[src/rtl/regfile_pkg.sv]
// Shared register-file definitions used by the write arbiter, registerFile and decode.
//   REG_W / DATA_W  : default register index and data widths
//   ZERO_REG        : hardwired-zero register index; writes to it are dropped
//   BANK_INT/FLOAT  : bank select encoding for the 'float' write-port bit
//   rr_wrap()       : modulo helper for the rotating arbiter search
package regfile_pkg;

  localparam int unsigned REG_W   = 5;
  localparam int unsigned DATA_W  = 32;
  localparam int unsigned STALL_W = 16;

  localparam logic [4:0] ZERO_REG   = 5'd0;
  localparam logic       BANK_INT   = 1'b0;
  localparam logic       BANK_FLOAT = 1'b1;

  function automatic int unsigned rr_wrap(int unsigned a, int unsigned n);
    return a % n;
  endfunction

endpackage

[src/rtl/regfile_write_arbiter_if.sv]
// Writeback request bus plus the shared register-file write port.
//   req_valid/req_ready : per-requester valid/ready handshake
//   req_reg/req_data    : packed per-requester index and data (requester i at [i*W +: W])
//   req_float           : per-requester bank select
//   writeReg/writeData/regWrite/float : registered write port into registerFile
// Modports: master = writeback sources / registerFile side, slave = the arbiter.
interface regfile_write_arbiter_if #(
  parameter int unsigned NUM_REQ = 3,
  parameter int unsigned REG_W   = regfile_pkg::REG_W,
  parameter int unsigned DATA_W  = regfile_pkg::DATA_W
);

  logic [NUM_REQ-1:0]        req_valid;
  logic [NUM_REQ-1:0]        req_ready;
  logic [NUM_REQ*REG_W-1:0]  req_reg;
  logic [NUM_REQ*DATA_W-1:0] req_data;
  logic [NUM_REQ-1:0]        req_float;

  logic [REG_W-1:0]          writeReg;
  logic [DATA_W-1:0]         writeData;
  logic                      regWrite;
  logic                      float;

  modport master (
    output req_valid, req_reg, req_data, req_float,
    input  req_ready, writeReg, writeData, regWrite, float
  );

  modport slave (
    input  req_valid, req_reg, req_data, req_float,
    output req_ready, writeReg, writeData, regWrite, float
  );

endinterface

[src/rtl/regfile_write_arbiter_rr_arbiter.sv]
// Round-robin arbiter: combinational first-set search starting at a rotating pointer.
//   clk, reset : clock and synchronous active-high reset (pointer returns to 0)
//   en         : allow a grant this cycle
//   req        : candidate requests
//   gnt        : one-hot grant (zero when no grant)
//   gnt_valid  : a grant is issued this cycle
//   gnt_idx    : index of the granted requester
// The pointer moves to one past the winner, so a waiting requester sees at most
// NUM_REQ-1 other grants before its own.
module rr_arbiter
  import regfile_pkg::*;
#(
  parameter int unsigned NUM_REQ = 3,
  localparam int unsigned IdxW   = $clog2(NUM_REQ)
) (
  input  logic               clk,
  input  logic               reset,
  input  logic               en,
  input  logic [NUM_REQ-1:0] req,
  output logic [NUM_REQ-1:0] gnt,
  output logic               gnt_valid,
  output logic [IdxW-1:0]    gnt_idx
);

  logic [IdxW-1:0] ptr_q, ptr_d;

  always_comb begin
    gnt       = '0;
    gnt_valid = 1'b0;
    gnt_idx   = '0;
    for (int unsigned k = 0; k < NUM_REQ; k++) begin
      if (en && !gnt_valid && req[rr_wrap(32'(ptr_q) + k, NUM_REQ)]) begin
        gnt[rr_wrap(32'(ptr_q) + k, NUM_REQ)] = 1'b1;
        gnt_valid = 1'b1;
        gnt_idx   = IdxW'(rr_wrap(32'(ptr_q) + k, NUM_REQ));
      end
    end
  end

  always_comb begin
    ptr_d = ptr_q;
    if (gnt_valid) begin
      ptr_d = IdxW'(rr_wrap(32'(gnt_idx) + 1, NUM_REQ));
    end
  end

  always_ff @(posedge clk) begin
    if (reset) begin
      ptr_q <= '0;
    end else begin
      ptr_q <= ptr_d;
    end
  end

endmodule

[src/rtl/regfile_write_arbiter.sv]
// Shares the single register-file write port among NUM_REQ writeback requesters.
//   clk   : system clock
//   reset : synchronous active-high reset
//   hold  : pipeline freeze, blocks every grant including zero-register sinks
//   bus   : slave side of regfile_write_arbiter_if (requests in, write port out)
//   stall_cnt : per-requester 16-bit saturating stall counters, present only when
//               REGFILE_ARB_STALL_CNT_EN is defined
// Requests to register 0 are accepted immediately and never written; the rest go
// through round-robin arbitration, and the winner is registered onto the write port.
module regfile_write_arbiter
  import regfile_pkg::*;
#(
  parameter int unsigned NUM_REQ = 3,
  parameter int unsigned REG_W   = regfile_pkg::REG_W,
  parameter int unsigned DATA_W  = regfile_pkg::DATA_W
) (
  input  logic clk,
  input  logic reset,
  input  logic hold,
  regfile_write_arbiter_if.slave bus
`ifdef REGFILE_ARB_STALL_CNT_EN
  ,
  output logic [NUM_REQ*STALL_W-1:0] stall_cnt
`endif
);

  localparam int unsigned IdxW = $clog2(NUM_REQ);

  logic [NUM_REQ-1:0] nonzero, cand, sink, gnt, req_ready;
  logic               gnt_valid, grant_en;
  logic [IdxW-1:0]    gnt_idx;

  logic [REG_W-1:0]   write_reg_q;
  logic [DATA_W-1:0]  write_data_q;
  logic               reg_write_q;
  logic               float_q;

  assign grant_en = !hold && !reset;

  always_comb begin
    nonzero = '0;
    for (int unsigned i = 0; i < NUM_REQ; i++) begin
      nonzero[i] = bus.req_reg[i*REG_W +: REG_W] != REG_W'(ZERO_REG);
    end
  end

  assign cand = bus.req_valid & nonzero;
  assign sink = bus.req_valid & ~nonzero;

  rr_arbiter #(
    .NUM_REQ (NUM_REQ)
  ) u_rr_arbiter (
    .clk       (clk),
    .reset     (reset),
    .en        (grant_en),
    .req       (cand),
    .gnt       (gnt),
    .gnt_valid (gnt_valid),
    .gnt_idx   (gnt_idx)
  );

  // gnt is already gated by grant_en; the sinks need the same gating here.
  assign req_ready     = grant_en ? (sink | gnt) : '0;
  assign bus.req_ready = req_ready;

  always_ff @(posedge clk) begin
    if (reset) begin
      write_reg_q  <= '0;
      write_data_q <= '0;
      reg_write_q  <= 1'b0;
      float_q      <= BANK_INT;
    end else if (gnt_valid) begin
      write_reg_q  <= bus.req_reg[gnt_idx*REG_W +: REG_W];
      write_data_q <= bus.req_data[gnt_idx*DATA_W +: DATA_W];
      reg_write_q  <= 1'b1;
      float_q      <= bus.req_float[gnt_idx];
    end else begin
      // Index, data and bank keep their last values; only the enable drops.
      reg_write_q  <= 1'b0;
    end
  end

  assign bus.writeReg  = write_reg_q;
  assign bus.writeData = write_data_q;
  assign bus.regWrite  = reg_write_q;
  assign bus.float     = float_q;

`ifdef REGFILE_ARB_STALL_CNT_EN
  logic [NUM_REQ-1:0][STALL_W-1:0] stall_q;

  always_ff @(posedge clk) begin
    if (reset) begin
      stall_q <= '0;
    end else begin
      for (int unsigned i = 0; i < NUM_REQ; i++) begin
        if (cand[i] && !req_ready[i] && stall_q[i] != '1) begin
          stall_q[i] <= stall_q[i] + 1'b1;
        end
      end
    end
  end

  assign stall_cnt = stall_q;
`endif

endmodule

[src/flat_wrapper.sv]
// flat-port wrapper written by rule: the top's interface ports become plain ports
module regfile_write_arbiter_flat import regfile_pkg::*;
#(
  parameter int unsigned NUM_REQ = 3,
  parameter int unsigned REG_W   = regfile_pkg::REG_W,
  parameter int unsigned DATA_W  = regfile_pkg::DATA_W
)
  (clk, reset, hold, bus_req_valid, bus_req_reg, bus_req_data, bus_req_float, bus_req_ready, bus_writeReg, bus_writeData, bus_regWrite, bus_float);
  regfile_write_arbiter_if #(.NUM_REQ(NUM_REQ), .REG_W(REG_W), .DATA_W(DATA_W)) bus_i ();
  input  logic clk;
  input  logic reset;
  input  logic hold;
  input wire logic [$bits(bus_i.req_valid)-1:0] bus_req_valid;
  input wire logic [$bits(bus_i.req_reg)-1:0] bus_req_reg;
  input wire logic [$bits(bus_i.req_data)-1:0] bus_req_data;
  input wire logic [$bits(bus_i.req_float)-1:0] bus_req_float;
  output wire logic [$bits(bus_i.req_ready)-1:0] bus_req_ready;
  output wire logic [$bits(bus_i.writeReg)-1:0] bus_writeReg;
  output wire logic [$bits(bus_i.writeData)-1:0] bus_writeData;
  output wire logic [$bits(bus_i.regWrite)-1:0] bus_regWrite;
  output wire logic [$bits(bus_i.float)-1:0] bus_float;
  assign bus_i.req_valid = bus_req_valid;
  assign bus_i.req_reg = bus_req_reg;
  assign bus_i.req_data = bus_req_data;
  assign bus_i.req_float = bus_req_float;
  assign bus_req_ready = bus_i.req_ready;
  assign bus_writeReg = bus_i.writeReg;
  assign bus_writeData = bus_i.writeData;
  assign bus_regWrite = bus_i.regWrite;
  assign bus_float = bus_i.float;
  regfile_write_arbiter #(.NUM_REQ(NUM_REQ), .REG_W(REG_W), .DATA_W(DATA_W)) u_core (.clk(clk), .reset(reset), .hold(hold), .bus(bus_i));
endmodule
[config.mk]
export PLATFORM = asap7
export DESIGN_NAME = regfile_write_arbiter_flat
export DESIGN_NICKNAME = d
export VERILOG_FILES = /design/src/rtl/regfile_pkg.sv /design/src/rtl/regfile_write_arbiter_if.sv /design/src/rtl/regfile_write_arbiter_rr_arbiter.sv /design/src/rtl/regfile_write_arbiter.sv /design/src/flat_wrapper.sv
export SDC_FILE = /design/constraint.sdc
export NUM_CORES = 1
export LEC_CHECK = 0
export BUFFER_PORTS_ARGS = -buffer_cell BUFx2_ASAP7_75t_R
export CELL_PAD_IN_SITES_DETAIL_PLACEMENT = 1
export CELL_PAD_IN_SITES_GLOBAL_PLACEMENT = 1
export CORE_MARGIN = 1
export CORE_UTILIZATION = 35
export CORNER = BC
export CTS_CLUSTER_SIZE = 12
export DETAILED_ROUTE_END_ITERATION = 8
export GPL_TIMING_DRIVEN = 0
export PLACE_DENSITY_LB_ADDON = 0.1
export SYNTH_ARGS = -nofsm -noshare
export SYNTH_HDL_FRONTEND = slang
export SYNTH_SLANG_ARGS = --single-unit
export TNS_END_PERCENT = 50
[constraint.sdc]
# times in ps, capacitances in fF
create_clock -name clk -period 310 [get_ports clk]
set_clock_uncertainty 5 [all_clocks]
set_input_delay 46.5 -clock clk [delete_from_list [all_inputs] [get_ports clk]]
set_output_delay 46.5 -clock clk [all_outputs]
set_load 2 [all_outputs]
==> impl_summary.txt, run 1 <==
----------------------------------------------------
[Run status]
  Outcome ... complete, no violations

[Critical path]
  Required time of the worst setup path ... 259 ps
  Kind of launch point of the worst setup path ... input pin
  FF-to-FF End ... u_core.bus.writeData[8]
  Largest stage delay on the critical path ... 47 ps
  Worst R2R Path Depth ... 7
  CP Cell Sequence ... BUFx2 > OR5x2 > OA211x2 > OR4x2 > BUFx3 > OA21x2 > NOR2x1 > BUFx2
  Cell repeated most along the worst path ... BUFx2_ASAP7_75t_R
  Source of the worst register-to-register timing path ... u_core.u_rr_arbiter.ptr_q[0]
  Combined buffer and inverter count along the critical path ... 3
  Largest fanout on the critical path ... 10
  Cell depth of the worst setup path ... 8
  Critical path endpoint category ... primary output
  Startpoint-to-endpoint class of the critical path ... input pin to primary output
  Internal reg-to-reg setup slack ... 91 ps
  Worst setup path start ... bus_req_reg[9]
  Crit-path leading delay family ... simple AND/OR/NAND/NOR gates
  Worst endpoint data arrival time ... 244 ps
  Slowest cell on crit path ... OR5x2_ASAP7_75t_R

[Synthesis]
  Proportion of netlist area held by the largest area contributor ... 0.293
  Post-Syn Nets ... 465
  Primary flip-flop cell chosen by synthesis mapping ... DFFHQNx1_ASAP7_75t_R
  Most common cell in the synthesized netlist ... INVx1_ASAP7_75t_R
  Share of async-settable or async-resettable flops after synthesis ... 0
  Count of synthesis-stage warnings from yosys ... 1
  #FFs+latches synth ... 41
  Leading cell types by count after synthesis ... INVx1_ASAP7_75t_R, AND3x1_ASAP7_75t_R, DFFHQNx1_ASAP7_75t_R
  Post-synthesis cell count ... 345
  Post-synthesis sequential area ratio ... 0.293
  Cell accounting for the most synthesized area ... DFFHQNx1_ASAP7_75t_R
  Dominant cells by area after synthesis ... DFFHQNx1_ASAP7_75t_R, AO22x1_ASAP7_75t_R, OA211x2_ASAP7_75t_R
  Post-synthesis cell area ... 40.8 µm²
  Mean Syn Cell Area ... 0.118 µm²
  Netlist cell types ... 26

[Clocking]
  Root buffer cell ... BUFx4_ASAP7_75t_R
  Clk buf depth ... 2
  TritonCTS clock tree ... done
  CTS Hold Buffers Added ... 0
  Buffers inserted during post-CTS setup optimization ... 0
  Number of buffers added by the clock tree synthesis step ... 5
  Count of clock tree sinks ... 41
  CTS clock-pin slew for the worst setup and hold paths ... 19 ps
  Clock latency on the worst-skew pair ... 43 ps
  Number of gates resized after CTS ... 0
  Number of H-tree levels ... 2

[Drt]
  Total via count in the routed design ... 3,838
  Drc violations ... 0
  Ratio of routed vias to standard cells ... 6.49
  Wire length after detailed routing ... 1230 µm
  Average detailed-routed wire length per instance ... 2.08 µm
  DR pass1 iterations ... 4
  Number of violations reported at the end of detailed-routing iteration 0 ... 15
  Antenna violation net count after detailed routing ... 0

[Min path]
  Hold path depth ... 3
  Hold EP ... u_core.bus.writeData[27]
  Hold wc startpoint ... bus_req_data[27]
  Class of the tightest hold or removal check ... input pin to flop

[Die]
  Core ar. ... 113 µm²
  Die boundary width ... 12.8 µm
  Vertical die dimension ... 12.8 µm
  Num ports ... 162
  Initial core utilization ... 0.361
  Total Die Area ... 164 µm²
  Placement row count ... 39

[STA]
  Setup TNS after final layout ... 0 ps
  Min Clock Period, post-route ... 295 ps
  RSZ-0062 raised after global routing ... no
  Count of pins over their slew limit ... 0
  Fmax ... 3390 MHz
  Post-layout worst setup margin ... 14.8 ps
  Final Hold Viols ... 0
  Slew @ Worst Pin ... 49.7 ps
  Period Utilization, post-route ... 0.952
  Final setup violation count ... 0
  Remaining max-slew budget at the tightest pin ... 0.845

[Place]
  Place WS ... 14.6 ps
  Routability-driven placement congestion ratio ... 0.508
  Count of buffers from port buffering ... 160
  Cell area after placement ... 54.7 µm²
  Hpwl dp ... 977 µm

[Final layout]
  Final Net Count ... 632
  Signed area change from the synthesized netlist to the final layout ... 35.9%
  Share of layout cells above drive strength 1 ... 0.622
  Post-route design area ... 55.5 µm²
  Final core occ ... 0.490
  Count of inserted antenna diode cells ... 0

[Global routing]
  Maximum number of pins on one net before global-route repair ... 12
  Wire length of the first global-routing pass ... 1900 µm
  Gr ovfl total ... 0
  Number of global-route vias before repair ... 4,033
  Tot GR Track Use ... 0.0909

[Power]
  PD cells ... 9000 nW/µm²
  Tot Pwr ... 0.499 mW
  Leakage component of the power ... 34.6 nW
  Maximum vdd ir drop ... 3.48 mV

[Run]
  # Max-Cap Violations ... 0

----------------------------------------------------
[placed cells by master, fill, tap and decap left out, types with 2 or more instances in the layout]
cell type / n
BUFx3_ASAP7_75t_R: 6
BUFx4_ASAP7_75t_R: 5
OA211x2_ASAP7_75t_R: 40
BUFx2_ASAP7_75t_R: 186
NOR2x1_ASAP7_75t_R: 3
AO22x1_ASAP7_75t_R: 38
OR5x1_ASAP7_75t_R: 2
AOI21x1_ASAP7_75t_R: 13
OR2x2_ASAP7_75t_R: 40
BUFx6f_ASAP7_75t_R: 5
OA21x2_ASAP7_75t_R: 30
DFFHQNx1_ASAP7_75t_R: 41
INVx1_ASAP7_75t_R: 45
NAND3x1_ASAP7_75t_R: 2
AND3x1_ASAP7_75t_R: 42
NAND2x1_ASAP7_75t_R: 4
[report_power, final]
| part | switching, mW | leakage [nW] | internal (mW) |
|---|---|---|---|
| registers | 0.00674 | 6.65 | 0.217 |
| logic | 0.0688 | 27.4 | 0.0906 |
| clock network | 0.0650 | 0.511 | 0.0511 |
| total | 0.141 | 34.6 | 0.359 |
[sequential cells by signal, indices dropped and copies added, names as in the netlist]
signal	flops
u_core.bus.regWrite	1
u_core.u_rr_arbiter.ptr_q	2
u_core.bus.float	1
u_core.bus.writeData	32
u_core.bus.writeReg	5
[cells by family (layout without fill, tap and decap cells)]
family / count (synthesis) / in the layout / share of synthesized area
compound gates: 125 / 125 / 0.363
simple gates: 98 / 98 / 0.218
buf+inv: 80 / 248 / 0.122
flops: 41 / 41 / 0.293
xor+xnor: 1 / 1 / 0.00393
[worst min-delay path: cells and delay by family]
| kind | cells | cell delay [ps] |
|---|---|---|
| compound gates | 2 | 35 |
| buf+inv | 1 | 10 |
[stage by stage]
stage                     cells  hold slack [ps]
after CTS                   591             30.4
after floorplan             345             54.2
after global placement      583             55.4
final                       591             30.3
after detailed placement    583             55.6
after global routing        591             29.0
[worst max-delay path by stage]
stage	slack, ps	end
final	15	bus_req_ready[2]
after floorplan	51	bus_req_ready[2]
after global routing	8	bus_req_ready[2]
after detailed placement	15	bus_req_ready[2]
after global placement	14	bus_req_ready[2]
after CTS	14	bus_req_ready[2]
[area by class of cell]
type | instances | area [µm²]
Multi-Input combinational cell | 224 | 23.9
Timing Repair Buffer | 160 | 11.7
Buffer | 34 | 2.93
Clock buffer | 8 | 0.729
Fill cell | 878 | 57.7
Tap cell | 78 | 2.27
Sequential cell | 41 | 12.0
Inverter | 46 | 2.04
[metal layers]
layer,up-vias,wire length [µm],track usage
M1,1551,-,-
M5,2,72,0.0331
M2,1943,443,0.185
M7,-,0,0
M3,259,565,0.182
M4,83,150,0.0444
M6,0,0,0
Power figures use the tool's default switching activity.
==> run 2: changes to the inputs <==
==> constraint.sdc (replaced) <==
# times in ps, capacitances in fF
create_clock -name clk -period 310 [get_ports clk]
set_clock_uncertainty 5 [all_clocks]
set_input_delay 62 -clock clk [delete_from_list [all_inputs] [get_ports clk]]
set_output_delay 62 -clock clk [all_outputs]
set_load 2 [all_outputs]
==> run 2 against run 1 <==
  * Maximum frequency is 1.1% lower
  * First-iteration DRC count is 87% higher
  * Global-route usage unchanged
  * Sequential share of layout area about the same
  * Wire length down 0.41%
  * Worst hold slack better by 16 ps
  * Via count is 0.36% lower
  * Worst setup slack worse by 3.4 ps
  * Total power barely moved
  * Cell area shrank 0.13%
==> impl_summary.txt, run 2 (synthesis gave the netlist of run 1 again) <==
----------------------------------------------------
[Critical path]
  Internal reg-to-reg setup slack ... 75 ps
  Worst R2R Path Depth ... 8
  Critical path endpoint category ... primary output
  Setup crit end ... bus_req_ready[1]
  Cell repeated most along the worst path ... BUFx2_ASAP7_75t_R
  Worst setup path start ... bus_req_reg[4]
  Source of the worst register-to-register timing path ... u_core.u_rr_arbiter.ptr_q[0]
  Kind of launch point of the worst setup path ... input pin
  Startpoint-to-endpoint class of the critical path ... input pin to primary output
  FF-to-FF End ... u_core.bus.writeData[18]
  CP Cell Sequence ... BUFx2 > OR5x1 > BUFx2 > AO32x1 > AO211x2 > OA21x2 > NOR2x1 > BUFx2
  Worst endpoint data arrival time ... 232 ps
  Slowest cell on crit path ... OR5x1_ASAP7_75t_R
  Largest stage delay on the critical path ... 32 ps
  Largest fanout on the critical path ... 14
  Required time of the worst setup path ... 243 ps

[Die]
  Initial core utilization ... 0.361
  Total Die Area ... 164 µm²
  Die boundary width ... 12.8 µm
  Num ports ... 162
  Vertical die dimension ... 12.8 µm
  Placement row count ... 39
  Core ar. ... 113 µm²

[Global routing]
  GR Util M2 ... 0.185
  Maximum number of pins on one net before global-route repair ... 14
  Wire length of the first global-routing pass ... 1900 µm
  Gr ovfl total ... 0
  Tot GR Track Use ... 0.0909
  GR peak layer ... M2
  M3 usage ... 0.182
  M4 usage in global routing ... 0.0444
  Number of global-route vias before repair ... 4,046

[Final layout]
  Post-route design area ... 55.4 µm²
  Top library cells by usage in the layout, fill and taps aside ... BUFx2_ASAP7_75t_R, INVx1_ASAP7_75t_R, AND3x1_ASAP7_75t_R
  Area used by sequential logic in the layout ... 12.0 µm²
  Final Net Count ... 631
  Fin cells ... 590
  Count of inserted antenna diode cells ... 0
  Share of layout cells above drive strength 1 ... 0.621
  Flip-flop count of the largest register after layout ... 32
  Layout filler cell count ... 877
  Combined area of the multi-input logic cells ... 23.9 µm²
  Signed area change from the synthesized netlist to the final layout ... 35.8%
  Commonest non-fill, non-tap cell in the layout ... BUFx2_ASAP7_75t_R

[Drt]
  DR pass1 iterations ... 3
  Ratio of routed vias to standard cells ... 6.48
  Antenna violation net count after detailed routing ... 0
  Average detailed-routed wire length per instance ... 2.08 µm
  Drc violations ... 0
  Wire length after detailed routing ... 1230 µm
  Total via count in the routed design ... 3,824
  Number of violations reported at the end of detailed-routing iteration 0 ... 28

[STA]
  Min Clock Period, post-route ... 299 ps
  Final Hold Viols ... 0
  Final setup violation count ... 0
  Count of pins over their slew limit ... 0
  Fmax ... 3350 MHz
  Slew @ Worst Pin ... 50.3 ps
  Period Utilization, post-route ... 0.963
  RSZ-0062 raised after global routing ... no
  Remaining max-slew budget at the tightest pin ... 0.843

[Min path]
  Class of the tightest hold or removal check ... input pin to flop

[Clocking]
  Clock latency on the worst-skew pair ... 43 ps
  Number of buffers added by the clock tree synthesis step ... 5
  Root buffer cell ... BUFx4_ASAP7_75t_R
  Count of clock tree sinks ... 41
  CTS Hold Buffers Added ... 0
  Number of H-tree levels ... 2
  Clk buf depth ... 2
  CTS clock-pin slew for the worst setup and hold paths ... 19 ps
  TritonCTS clock tree ... done

[Power]
  Leakage component of the power ... 34.5 nW
  PD cells ... 9010 nW/µm²
  Maximum vdd ir drop ... 3.47 mV

[Place]
  Count of buffers from port buffering ... 160
  # placed instances ... 583
  Cell area after placement ... 54.7 µm²
  Routability-driven placement congestion ratio ... 0.508
  Hpwl dp ... 977 µm

[Run status]
  Outcome ... complete, no violations

[Run]
  # Max-Cap Violations ... 0

----------------------------------------------------
## run 2: how the worst min path moves through the flow
stage	from	endpoint	slack [ps]	depth (start not counted)
after floorplan	u_core.bus.writeData[22]	u_core.bus.writeData[22]	54	2
after global placement	u_core.bus.writeData[28]	u_core.bus.writeData[28]	55	2
after detailed placement	u_core.bus.writeData[24]	u_core.bus.writeData[24]	56	2
after CTS	bus_req_data[5]	u_core.bus.writeData[5]	46	3
after global routing	bus_req_data[28]	u_core.bus.writeData[28]	44	3
final	bus_req_data[27]	u_core.bus.writeData[27]	46	3
## run 2: worst max-delay path, delay by kind of cell
kind,cells,cell delay (ps)
AO/OA/AOI/OAI,3,80
buffers and inverters,3,48
AND/OR/NAND/NOR,2,39
## run 2: repair_timing
item	in CTS	in global routing
pin swaps	1	0
setup buffers	1	0
endpoints found under the hold margin	0	0
endpoints found under the setup margin	2	1
resized for setup	1	0
## run 2: area by class of cell
| class | instances | share of cell area |
|---|---|---|
| well taps | 78 | 0.0411 |
| multi-input cells | 224 | 0.431 |
| inverters | 46 | 0.0368 |
| flip-flops and latches | 41 | 0.216 |
| repair buffers | 161 | 0.212 |
| plain buffers | 32 | 0.0500 |
| clock buffers | 8 | 0.0132 |
## run 2: through the flow
step / setup WS (ps) / hold slack [ps] / power, mW / TNS [ps] / utilization
floorplan: 20.3 / 54.2 / 0.330 / 0 / -
global placement: -16.9 / 55.4 / 0.390 / -20.1 / 0.484
detailed placement: -16.4 / 55.6 / 0.391 / -19.5 / 0.484
CTS: 1.98 / 45.9 / 0.505 / 0 / 0.490
global route: 5.94 / 44.5 / 0.516 / 0 / 0.490
finish: 11.4 / 45.9 / 0.499 / 0 / 0.490
## run 2: routing by layer
layer,routed length (µm),share of wire
M2,444,0.36
M3,563,0.46
M4,148,0.12
M5,72,0.059
M6,0,0
M7,0,0
## run 2: power by group
group	switching, mW	internal (mW)
Combinational	0.0687	0.0905
Sequential	0.00675	0.217
Clock	0.0648	0.0511
